## config.mk

```make
export PLATFORM = asap7
export DESIGN_NAME = td_multiplier
export DESIGN_NICKNAME = d
export VERILOG_FILES = /design/src/rtl/td_multiplier.sv
export SDC_FILE = /design/constraint.sdc
export NUM_CORES = 1
export LEC_CHECK = 0
export ABC_AREA = 1
export ABC_CLOCK_PERIOD_IN_PS = 410
export BUFFER_PORTS_ARGS = -buffer_cell BUFx3_ASAP7_75t_R
export CORE_MARGIN = 1.5
export CORE_UTILIZATION = 45
export CORNER = WC
export CTS_BUF_LIST = BUFx2_ASAP7_75t_R
export CTS_CLUSTER_DIAMETER = 5
export DETAILED_ROUTE_END_ITERATION = 10
export HOLD_SLACK_MARGIN = 8.0
export PLACE_DENSITY = 0.67
export SYNTH_ARGS = -nofsm -noshare
export SYNTH_HDL_FRONTEND = slang
export SYNTH_SLANG_ARGS = --single-unit
```

## constraint.sdc

```tcl
# times in ps, capacitances in fF
create_clock -name clk -period 410 [get_ports clk]
set_input_delay 20.5 -clock clk [delete_from_list [all_inputs] [get_ports clk]]
set_output_delay 20.5 -clock clk [all_outputs]
set_load 5 [all_outputs]
```

## src/rtl/td_multiplier.sv

```systemverilog
// Time-domain constant-coefficient multiplier: each sample becomes a pulse whose width is the sample.
// The pulse is integrated COEFF units per cycle, and the product is published at every frame boundary.
module td_multiplier #(
  parameter int T_DEL = 4,
  parameter int COEFF = 1,
  parameter int N_BIT = 4
) (
  input  logic             clk,
  input  logic             rst,
  input  logic [N_BIT-1:0] in,
  output logic [N_BIT-1:0] out,
  output logic             t,
  output logic             offset0_out,
  output logic             offset1_out,
  output logic             offset2_out,
  output logic [N_BIT-1:0] inner_clk,
  output logic [N_BIT-1:0] inner_in
);

  localparam int                 DLY_W     = 3 * T_DEL;
  localparam int                 ACC_W     = 2 * N_BIT;
  localparam logic [N_BIT-1:0]   LAST_PH   = '1;
  localparam logic [N_BIT-1:0]   PH_STEP   = N_BIT'(1);
  localparam logic [ACC_W-1:0]   COEFF_EXT = ACC_W'(COEFF);

  logic [ACC_W-1:0] acc_p0;
  logic [DLY_W-1:0] dly_p0;

  // Product is published modulo 2^N_BIT; wrap-around is intended, no saturation.
  function automatic logic [N_BIT-1:0] trunc_prod(input logic [ACC_W-1:0] p);
    return N_BIT'(p);
  endfunction

  assign t           = (inner_clk < inner_in);
  assign offset0_out = dly_p0[T_DEL-1];
  assign offset1_out = dly_p0[2*T_DEL-1];
  assign offset2_out = dly_p0[3*T_DEL-1];

  // Stage p0: phase counter, pulse integration, frame-boundary publish and tap shift.
  always_ff @(posedge clk) begin
    if (rst) begin
      inner_clk <= '0;
      inner_in  <= '0;
      acc_p0    <= '0;
      out       <= '0;
      dly_p0    <= '0;
    end else begin
      inner_clk <= inner_clk + PH_STEP;
      dly_p0    <= {dly_p0[DLY_W-2:0], t};
      if (inner_clk == LAST_PH) begin
        // t is always low at the last phase, so nothing is lost by clearing here.
        out      <= trunc_prod(acc_p0);
        acc_p0   <= '0;
        inner_in <= in;
      end else if (t) begin
        acc_p0 <= acc_p0 + COEFF_EXT;
      end
    end
  end

endmodule

```

==> results.md, run 1 <==
GRT:
- The global routing usage on M3 is between 7 and 8%.
- In the global route stage, M4 resource usage came out at between 1 and 1.5%.
- The global routing's busiest layer is M2.
- The aggregate global-route resource usage is under 10%.
- The fraction of M2 tracks used by global routing is roughly 8.6%.
- The via count of the first global-routing pass is ~1100.
- Entering global routing, the biggest net connects 25 pins.
- Global routing finished with a remaining overflow of 0.
- The first-pass GRT wire length is approximately 440 um.

Cells and area:
- The filler cells instantiated in the layout total 214.
- Relative to the synthesized area, the layout overhead comes to 23.04%.
- Leaving out fill and tap cells, the most frequent cells in the layout are NOR2x1, DFFHQNx1, BUFx2.
- The multi-input combinational cells in the finished layout cover a total of roughly 8.4 um2.
- The repair_antennas step left the layout with diodes totalling 0.
- The library cell used most frequently in the layout, excluding fill and tap cells, is NOR2x1.
- The final instance count without filler cells is 217.
- The post-route netlist has about 37% of its cells at a drive strength greater than 1.
- The net total in the final layout is between 150 and 200.
- Across the whole layout, storage elements account for 8.209 um2.

Clock network:
- The TritonCTS clock tree is built.
- Clock latency on the worst-skew pair, taken at its later pin, is approximately 76 ps.
- In this run the clock root is driven by a BUFx2.
- The tree built by TritonCTS fans out to 28 sinks.
- The CTS buffer count is 3.
- The maximum clock insertion buffer count is 2.
- The H-tree level count is 1.
- The clock transition time at the flip-flop clock pins of the worst setup and hold paths is about 73 ps.

Synthesis:
- The mean instance size in the synthesized netlist is roughly 0.14 um2.
- The cell count after synthesis came out at 131.
- The number of warning messages in the yosys log is 1.
- Counting flops with an async set or reset pin after synthesis yields a share of 0%.
- Counting every net in the synthesized netlist gives ~140.
- The summed instance area of the synthesized netlist is 18.60 um2.
- The flip-flop and latch count after synthesis is 28.
- The prevailing post-synth register cell is DFFHQNx1.
- Sequential cells were found to cover 43.89% of the synthesized design area.
- The count of different cell masters after synthesis is 26.

Place:
- Including well taps, the total number of placed cells is ~190.
- The number of port buffers is 21.
- Before CTS, the worst setup slack after placement is between 60 and 70 ps.
- The final weighted congestion of routability-driven global placement is 0.4903.
- Summed over all nets, the half-perimeter wirelength after detailed placement is 197.7 um.

Status:
- The run finished with clean final reports.

STA:
- Setup slack on the critical path of the routed design comes to approximately 24 ps.
- The worst path needs roughly 390 ps of the cycle, external delays included.
- Setup repair after global routing left no endpoint under its margin.
- The final number of hold-violating endpoints is 0.
- The number of setup violations in the final report is 0.
- Headroom to the max-slew limit came out at 57.57%.
- The setup total negative slack is 0 ps.
- The count of final max-slew check failures was 0.
- For this run, the top clock speed supported by timing is ~2.6 GHz.
- The clock tree skew after final layout is a little under 8 ps.
- The slew at the pin with the worst max-slew slack is around 140 ps.
- The final period utilization is between 90% and 100%.

Route:
- The detailed-route wire length is around 250 um.
- Before antenna repair, the detailed router went through 2 iterations.
- Dividing the detail-routed wire length by the instance count gives 1.157 um.
- The iteration-0 DRC count of the detailed router is 22.
- Dividing the detail-routed via count by the number of cells gives approximately 5.0.
- The routed layout has approximately 1100 vias.
- After detailed routing, the number of remaining DRC violations is 0.
- Once detail routing completed, the nets flagged for antenna violations numbered 0.

Floorplanning:
- The horizontal extent of the die is 9.429 um.
- The placeable core region is around 40 um2.
- The initial standard-cell utilization of the core is a little under half.
- In this run the core area contains 23 standard-cell rows.
- The die covers a little under 90 um2.
- The floorplan step set the die height to approximately 9.4 um.
- The number of I/O pins is 22.

Pwr:
- The largest vdd supply drop is between 1500 and 2000 uV.
- The overall power is 0.0001041 W.
- The total power per unit cell area is 4547 nW/um2.
- In this run the static leakage power is roughly 320 nW.

Hold path:
- The class of the tightest hold or removal check is in2reg.

Critical path:
- The critical-path maximum fanout is 5.
- The type of element capturing the critical path is an output port.
- For the worst setup path, the data required time is between 300 and 400 ps.
- STA puts the critical path data arrival time at approximately 370 ps.
- The worst setup path is launched from a flop.
- The type of the setup path with the least slack is reg2out.

Job:
- Across the run, the number of max-cap violations was 0.
[critical path, stage by stage, from the launching register on]
cell,delay (ps)
DFFHQNx2,141
XOR2x1,55
NOR2x1,24
AOI21x1,25
BUFx3,43
[Yosys cell counts (2+ instances only)]
cell / n / area [um2]
NOR2x1: 32 / 2.799
DFFHQNx1: 28 / 8.165
INVx1: 16 / 0.6998
AOI21x1: 9 / 1.050
NAND2x1: 8 / 0.6998
AOI211x1: 7 / 1.225
OAI21x1: 7 / 0.8165
OA21x2: 3 / 0.3062
BUFx6f: 2 / 0.2916
INVx5: 2 / 0.2041
XNOR2x2: 2 / 0.3208
[sequential cells by signal, summed over array words and instances (netlist names)]
name	cells
dly_p0	12
acc_p0	4
out	4
inner_in	4
inner_clk	4
[layout make-up]
class	count	share of cell area, %
flip-flops and latches	28	35.86
repair buffers	42	15.03
inverters	21	5.350
clock inverters	1	0.3185
clock buffers	3	0.9554
multi-input cells	76	36.62
well taps	46	5.860
[metrics by stage]
stage | cell area, um2 | util [%] | hold slack (ps)
CTS | 22.45 | 56.74 | 12.06
global placement | 21.02 | 53.13 | 56.24
global route | 22.89 | 57.85 | 11.02
floorplan | 18.60 | - | 28.62
detailed placement | 21.02 | 53.13 | 57.01
finish | 22.89 | 57.85 | 12.08
[kinds of logic after synthesis]
| group | Yosys count | share of synthesized area (%) |
|---|---|---|
| buffers and inverters | 27 | 11.05 |
| AND/OR/NAND/NOR | 45 | 22.81 |
| XOR/XNOR | 4 | 3.527 |
| flip-flops | 28 | 43.89 |
| AO/OA/AOI/OAI | 27 | 18.73 |
[routing by layer]
layer / wire length, um / vias up
M6: 0 / 0
M7: 0 / -
M4: 12 / 19
M5: 14 / 0
M1: - / 480
M2: 107 / 557
M3: 117 / 35
[power by group]
part	switching [W]	total, W	internal [W]	leakage, nW
registers	0.00000112	0.0000657	0.0000645	72.6
clock network	0.0000187	0.0000256	0.00000688	3.89
logic	0.00000705	0.0000128	0.00000550	245
total	0.0000269	0.000104	0.0000769	322
[final timing paths]
path	startpoint	end	slack, ps	cells after the start
worst max-delay path	inner_clk[3]	t	24	4
worst min-delay path	rst	out[3]	12	3
worst max register to register	inner_clk[0]	inner_in[1]	25	6
worst min register to register	dly_p0[2]	dly_p0[3]	70	1
[repair_timing]
action / in CTS / in global routing
hold endpoints to repair: 22 / 0
setup endpoints to repair: 1 / 1
gates resized for setup: 3 / 0
hold buffers: 12 / 0
setup buffers: 2 / 6
Note: power is estimated with default switching activity, not from simulation.
==> run 2: changes to the inputs <==
--- a/config.mk
+++ b/config.mk
@@ -6,7 +6,7 @@
 export NUM_CORES = 1
 export LEC_CHECK = 0
 export ABC_AREA = 1
-export ABC_CLOCK_PERIOD_IN_PS = 410
+export ABC_CLOCK_PERIOD_IN_PS = 315
 export BUFFER_PORTS_ARGS = -buffer_cell BUFx3_ASAP7_75t_R
 export CORE_MARGIN = 1.5
 export CORE_UTILIZATION = 45
@@ -15,7 +15,7 @@
 export CTS_CLUSTER_DIAMETER = 5
 export DETAILED_ROUTE_END_ITERATION = 10
 export HOLD_SLACK_MARGIN = 8.0
-export PLACE_DENSITY = 0.67
+export PLACE_DENSITY = 0.69
 export SYNTH_ARGS = -nofsm -noshare
 export SYNTH_HDL_FRONTEND = slang
 export SYNTH_SLANG_ARGS = --single-unit
==> constraint.sdc (replaced) <==
# times in ps, capacitances in fF
create_clock -name clk -period 315 [get_ports clk]
set_input_delay 15.75 -clock clk [delete_from_list [all_inputs] [get_ports clk]]
set_output_delay 15.75 -clock clk [all_outputs]
set_load 5 [all_outputs]
==> results.md, run 2 (same netlist as run 1, synthesis figures left out) <==
STA:
- Counting I/O delays and the setup requirement, the final critical path takes between 300 and 400 ps.
- The slew at the pin with the worst max-slew slack is about 100 ps.
- The final number of hold-violating endpoints is 0.
- Measured against its own limit, the worst slew margin works out to a little under 70%.
- The clock arrives with between 8 and 9 ps of skew.
- The number of setup violations in the final report is 6.
- After layout, the worst path uses 124.3% of the clock period.
- Once routing completed, OpenROAD measured the worst setup slack at -76.65 ps.
- Setup repair after global routing could not meet its margin everywhere.
- Timing would allow up to 2.553 GHz.
- The count of final max-slew check failures is 0.

Pwr:
- Cell internal power was estimated by the tool at between 0.0001 and 0.00015 W.
- The part of the total power dissipated in combinational logic is about 14%.
- The portion of total power attributed to the clock network is between 20% and 30%.
- Sequential cells burn about three fifths of the power.
- For this design the ratio of total power to cell area is roughly 5700 nW/um2.
- The largest vdd supply drop is ~2300 uV.
- The overall power is 0.0001388 W.
- The static leakage power is 346.0 nW.
- Summed over all nets, the switching power comes to 0.00003639 W.
- Net switching is a little over a quarter of the power.

Cells and area:
- The footprint of the multi-input gates is between 8 and 9 um2.
- Cells with a size suffix above 1 make up between 40 and 50% of the layout.
- After the last flow step, the layout net total stands at 190.
- Leaving out fill and tap cells, the most frequent cell in the layout is NOR2x1.
- The register with the most flip-flops in the layout has 12 of them.
- The synthesis-to-layout area growth is 29.78%.
- The register area is between 8 and 9 um2.
- The register with the most flip-flops in the final layout is dly_p0.
- Counting the fill cells in the layout gives 210.
- The number of antenna diodes in the final layout is 0.
- The top cell types in the final layout, fill and taps aside, are NOR2x1, BUFx2, DFFHQNx1.
- Cells fill 61.02% of the core in the end.

GRT:
- The via count of the first global-routing pass is 1193.
- For this run, global-route usage on M2 was measured as just under 9%.
- Global routing finished with a remaining overflow of 0.
- For this run, global-route usage on M3 was measured as between 8 and 9%.
- The maximum number of pins on one net before global-route repair is 17.
- The layer flagged by global routing as most heavily used is M3.
- The aggregate global-route resource usage is 4.379%.
- The first global-routing pass estimated just over 500 um of wire.
- Global routing used around 1.5% of the available M4 tracks.

Critical path:
- In this run the critical register-to-register path is launched from inner_clk[2].
- The termination of the worst setup path is acc_p0[2].
- The critical path goes through BUFx6f > BUFx3 > BUFx6f > XNOR2x2 > NAND2x1 > OAI21x1 > OAI21x1 > NOR2x1.
- The number of stages on the worst setup path is 8.
- In this run the critical register-to-register path is captured at acc_p0[2].
- The critical path data arrival time is ~460 ps.
- STA classifies the critical path endpoint as a flop.
- The most critical setup path has its startpoint at inner_clk[2].
- The startpoint type of the worst setup path is a flop.
- The kind of cell adding the most delay to the critical path is flip-flops.
- The critical-path maximum fanout is 5.
- The setup check on the worst reg-to-reg path leaves a slack of -77 ps.
- At the worst endpoint, the required time is about 380 ps.
- The number of cells on the worst reg-to-reg path is 8.
- The worst-path cell with the longest stage delay is DFFHQNx1.
- The critical path is of the reg2reg type.
- The sum of buffers and inverters on the critical path is 3.
- In this design, the stage delay of the slowest critical-path cell is between 100 and 150 ps.

Route:
- In the final routing, the length of wire on M2 measures roughly 110 um.
- The length of the first detailed-routing pass in iterations is 2.
- The detailed-route wire length is about 290 um.
- The count of vias placed by the detailed router is 1177.
- The iteration-0 DRC count of the detailed router is 8.
- Wire segments on M3 add up to about 140 um in the final route.
- The DRC violations left is 0.
- After detailed routing, the number of vias per cell comes to between 5 and 6.
- The wire length on M4 is 16 um.
- The remaining antenna violation count after routing is 0.
- After detailed routing, the average wire length per cell comes to 1.253 um.

Clock network:
- The H-tree level count is 1.
- For this design, the sink count on the clock tree is 28.
- At the later pin of the worst-skew pair, clock insertion delay measures around 78 ps.
- TritonCTS built the clock tree.
- In this run the deepest clock path goes through 2 buffers.
- The CTS buffer count is 3.
- The clock root buffer master is BUFx2.
- The clock transition time at the flip-flop clock pins of the worst setup and hold paths is between 70 and 80 ps.

Status:
- The checks that failed: setup timing.
- The flow ran to the end, but the final reports show violations.

Floorplanning:
- Measured along the x axis, the die boundary spans around 9.4 um.
- The initial utilization of the core area, before any placement, comes to about 47%.
- The number of rows in the core area is 23.
- The floorplan step defined a die boundary enclosing around 90 um2.
- The floorplan step set the die height to ~9.4 um.
- 22 I/O pins were placed.
- The placeable core region is ~40 um2.

Place:
- The final weighted congestion of routability-driven global placement is approximately 0.48.
- The post-detailed-placement half-perimeter wirelength is between 200 and 250 um.
- The count of buffers added on input and output ports is 21.

Hold path:
- The tightest min-delay check is of the in2reg type.

Job:
- Max-cap violations in this run came to 0.
[run 2: final cells by class]
| class | instances | area share (%) |
|---|---|---|
| clock inverter | 1 | 0.3019 |
| timing repair buffer | 53 | 18.90 |
| inverter | 21 | 5.072 |
| tap | 46 | 5.556 |
| multi-input combinational | 77 | 35.33 |
| sequential | 28 | 33.94 |
| clock buffer | 3 | 0.9058 |
[run 2: per-stage QoR]
step / setup WS (ps) / area (um2) / hold WS [ps] / instances / setup TNS (ps)
6_report: -76.65 / 24.14 / 8.548 / 229 / -427.2
3_3_place_gp: -16.64 / 21.99 / 51.61 / 204 / -90.96
5_1_grt: -91.63 / 24.14 / 8.135 / 229 / -546.9
3_5_place_dp: -22.31 / 21.99 / 52.82 / 204 / -131.4
2_1_floorplan: -32.92 / 18.62 / 23.87 / 131 / -167.3
4_1_cts: -79.13 / 23.69 / 8.689 / 226 / -325.3
[run 2: how the worst min path moves through the flow]
stage	depth (start not counted)	slack, ps	to	from
after global routing	5	8	inner_in[1]	in[1]
final	5	9	inner_in[0]	in[0]
after floorplan	2	24	inner_in[2]	in[2]
after CTS	5	9	inner_in[0]	in[0]
after detailed placement	3	53	inner_in[2]	in[2]
after global placement	3	52	inner_in[2]	in[2]
[run 2: repair_timing]
action,4_1_cts,5_1_grt
hold endpoints to repair,14,0
hold buffers,12,0
endpoints found under the setup margin,14,18
setup buffers,5,3
gates resized for setup,2,9
pin swaps,8,6
cloned,1,0
[run 2: worst register-to-register path, stage by stage, from the launching register on]
cell      delay, ps
DFFHQNx1        122
BUFx6f           43
BUFx3            27
BUFx6f           25
XNOR2x2          44
NAND2x1          17
OAI21x1          52
OAI21x1          30
NOR2x1           20
[run 2: layer usage]
metal  vias up  part of all wire [%]
M1         504                     -
M2         617                    40
M3          39                    50
M4          17                   5.6
M5           0                   4.2
M6           0                     0
M7           -                     0
[run 2: power by group through the flow]
stage | combinational [W] | clock [W] | sequential (W)
4_1_cts | 0.0000185 | 0.0000344 | 0.0000854
5_1_grt | 0.0000205 | 0.0000361 | 0.0000856
3_3_place_gp | 0.0000158 | 0 | 0.0000888
2_1_floorplan | 0.0000109 | 0 | 0.0000893
3_5_place_dp | 0.0000159 | 0 | 0.0000888
6_report | 0.0000196 | 0.0000339 | 0.0000854
==> run 3: changes to the inputs <==
--- a/config.mk
+++ b/config.mk
@@ -7,15 +7,14 @@
 export LEC_CHECK = 0
 export ABC_AREA = 1
 export ABC_CLOCK_PERIOD_IN_PS = 315
-export BUFFER_PORTS_ARGS = -buffer_cell BUFx3_ASAP7_75t_R
 export CORE_MARGIN = 1.5
 export CORE_UTILIZATION = 45
 export CORNER = WC
 export CTS_BUF_LIST = BUFx2_ASAP7_75t_R
 export CTS_CLUSTER_DIAMETER = 5
 export DETAILED_ROUTE_END_ITERATION = 10
+export DONT_BUFFER_PORTS = 1
 export HOLD_SLACK_MARGIN = 8.0
-export PLACE_DENSITY = 0.69
 export SYNTH_ARGS = -nofsm -noshare
 export SYNTH_HDL_FRONTEND = slang
 export SYNTH_SLANG_ARGS = --single-unit
==> results.md, run 3 (same netlist as run 1, synthesis figures left out) <==
Cells and area:
- The share of cells above drive strength 1 is about two fifths.
- The register with the most flip-flops in the layout has 12 of them.
- For this run, the post-layout net count is approximately 190.
- The register name with the most flops is dly_p0.
- Summing all non-filler instances in the final layout gives an area of roughly 23 um2.
- The synthesis-to-layout area growth is 26.02%.
- The fill cell instance count of the final layout is between 200 and 250.
- The library cells used most frequently in the layout, excluding fill and tap cells, are BUFx2, NOR2x1, DFFHQNx1.
- The commonest non-fill, non-tap cell in the layout is BUFx2.
- The antenna cell count is 0.

Place:
- The congestion estimate from routability-driven global placement came to 0.4654.
- In this run the tool buffered the top-level ports with 0 buffer cells.
- The post-detailed-placement half-perimeter wirelength is 208.9 um.
- The placed instances occupy a cell area of ~21 um2.

GRT:
- Entering global routing, the biggest net connects 25 pins.
- Global routing used around 4.2% of the available tracks across all layers.
- The first global-routing pass estimated 482 um of wire.
- For this run the aggregate overflow at the end of global routing stands at 0.
- The via count of the first global-routing pass came to approximately 1100.

Pwr:
- Dividing total power by cell area gives a power density of between 5000 and 6000 nW/um2.
- The static leakage power is approximately 320 nW.
- IR analysis of the VDD net gives a maximum drop of approximately 2300 uV.

STA:
- The setup total negative slack is -393.8 ps.
- The clock tree skew after final layout is about 8.3 ps.
- The count of final max-slew check failures came to 0.
- After layout, the worst setup slack is -54.23 ps.
- Based on the critical path, the design can be clocked at up to 2.708 GHz.
- Headroom to the max-slew limit came out at around two fifths.
- At the pin with the least slew margin, the transition time is just under 200 ps.
- Dividing the final minimum period by the clock period gives 117.2%.
- Setup repair after global routing could not meet its margin everywhere.
- Setup violations remaining at the end of the flow were counted as 16.
- The final number of hold-violating endpoints is 0.
- The time the final worst path needs with I/O delays and setup is about 370 ps.

Route:
- For this run, design rule violations remaining after detail routing come to 0.
- The iteration-0 DRC count of the detailed router is 33.
- The count of vias placed by the detailed router is approximately 1200.
- The count of nets left with antenna violations once routing finished came out at 0.
- Dividing the detail-routed wire length by the instance count gives around 1.3 um.
- The routed via count divided by cell count is 5.196.
- The first TritonRoute pass finished after 2 iterations.
- The final layout contains routed wiring with a total length of between 200 and 300 um.

Floorplanning:
- In this run the standard cell core region covers just under 40 um2.
- The die footprint is 88.91 um2.
- The floorplan has 23 rows.
- For this configuration, the core starts out at a cell density of around 47%.
- 22 I/O pins were placed.
- The die is 9.429 um tall.
- The horizontal extent of the die is around 9.4 um.

Clock network:
- The clock passes through at most 2 buffers.
- CTS placed an instance of BUFx2 at the clock tree root.
- The H-tree level count is 1.
- Buffers inserted during clock tree synthesis total 3.
- After clock tree synthesis, the clock-pin slew on the worst setup and hold paths is ~72 ps.
- The clock insertion delay at the later pin of the skew report is about 78 ps.
- TritonCTS built the clock tree.
- The clock net sink count is 28.

Critical path:
- The number of cells on the worst reg-to-reg path is 6.
- The capture instance of the worst register-to-register path is dly_p0[0].
- The beginning of the worst register-to-register path is inner_in[3].
- The data required time at the worst endpoint is 299 ps.
- Data arrives at the worst endpoint at 353 ps.
- The termination of the worst setup path is t.
- The worst setup path is of the reg2out kind.
- The worst setup path is captured at an output port.
- Setup slack on the worst reg-to-reg path comes out at -40 ps.
- The startpoint type of the worst setup path is a flop.
- The beginning of the critical path is inner_clk[2].
- Of all nets on the critical path, the largest fanout is 4.

Status:
- The flow ran to the end, but the final reports show violations.
- The checks that failed: setup timing.

Job:
- Across the run, the number of max-cap violations was 0.

Hold path:
- The class of the tightest hold or removal check is in2reg.
==> run 3: stage by stage <==
stage | instances | worst slack [ps] | hold slack, ps | total power [W] | utilization, %
floorplan | 131 | -32.92 | 23.87 | 0.0001002 | -
global placement | 192 | -13.51 | 10.82 | 0.0001011 | 52.47
detailed placement | 192 | -17.55 | 11.21 | 0.0001012 | 52.47
CTS | 219 | -58.99 | 9.922 | 0.0001367 | 58.07
global route | 224 | -68.13 | 8.480 | 0.0001408 | 59.25
finish | 224 | -54.23 | 11.53 | 0.0001370 | 59.25
==> run 3: timing repair <==
item | in CTS | in global routing
gates cloned | 1 | 0
setup buffers | 10 | 3
pin swaps | 10 | 4
hold endpoints to repair | 28 | 4
hold buffers | 13 | 2
setup endpoints to repair | 14 | 20
resized for setup | 7 | 5
==> run 3: layer usage <==
metal  track usage (%)  up-vias  wire length [um]
M5               1.727        0                14
M7                   0        -                 0
M3               8.571       43               140
M6                   0        0                 0
M2               8.681      609               117
M4               1.203       18                17
M1                   -      494                 -
==> run 3: layout make-up <==
class	instances	area, um2	area share [%]
Clock buffer	3	0.2187	0.9328
Clock inverter	1	0.07290	0.3109
Inverter	21	1.225	5.224
Multi-Input combinational cell	77	8.588	36.63
Sequential cell	28	8.179	34.89
Tap cell	46	1.341	5.721
Timing Repair Buffer	48	3.820	16.29
==> run 3: how the worst min path moves through the flow <==
| stage | startpoint | endpoint | slack (ps) | cells past startpoint |
|---|---|---|---|---|
| final | in[2] | inner_in[2] | 12 | 5 |
| after floorplan | in[2] | inner_in[2] | 24 | 2 |
| after detailed placement | rst | dly_p0[6] | 11 | 1 |
| after global placement | rst | dly_p0[7] | 11 | 1 |
| after global routing | in[2] | inner_in[2] | 8 | 5 |
| after CTS | rst | dly_p0[10] | 10 | 2 |
==> run 3: report_power, final <==
group	leakage (nW)	total, W	switching (W)	internal [W]
clock	3.89	0.0000337	0.0000247	0.00000896
sequential	71.8	0.0000854	0.00000134	0.0000840
combinational	243	0.0000179	0.00000976	0.00000787
==> run 3: critical path, stage by stage, from the launching register on <==
cell and delay [ps]:
DFFHQNx1 124, XOR2x2 66, NOR2x1 17, AOI21x1 26
BUFx3 42
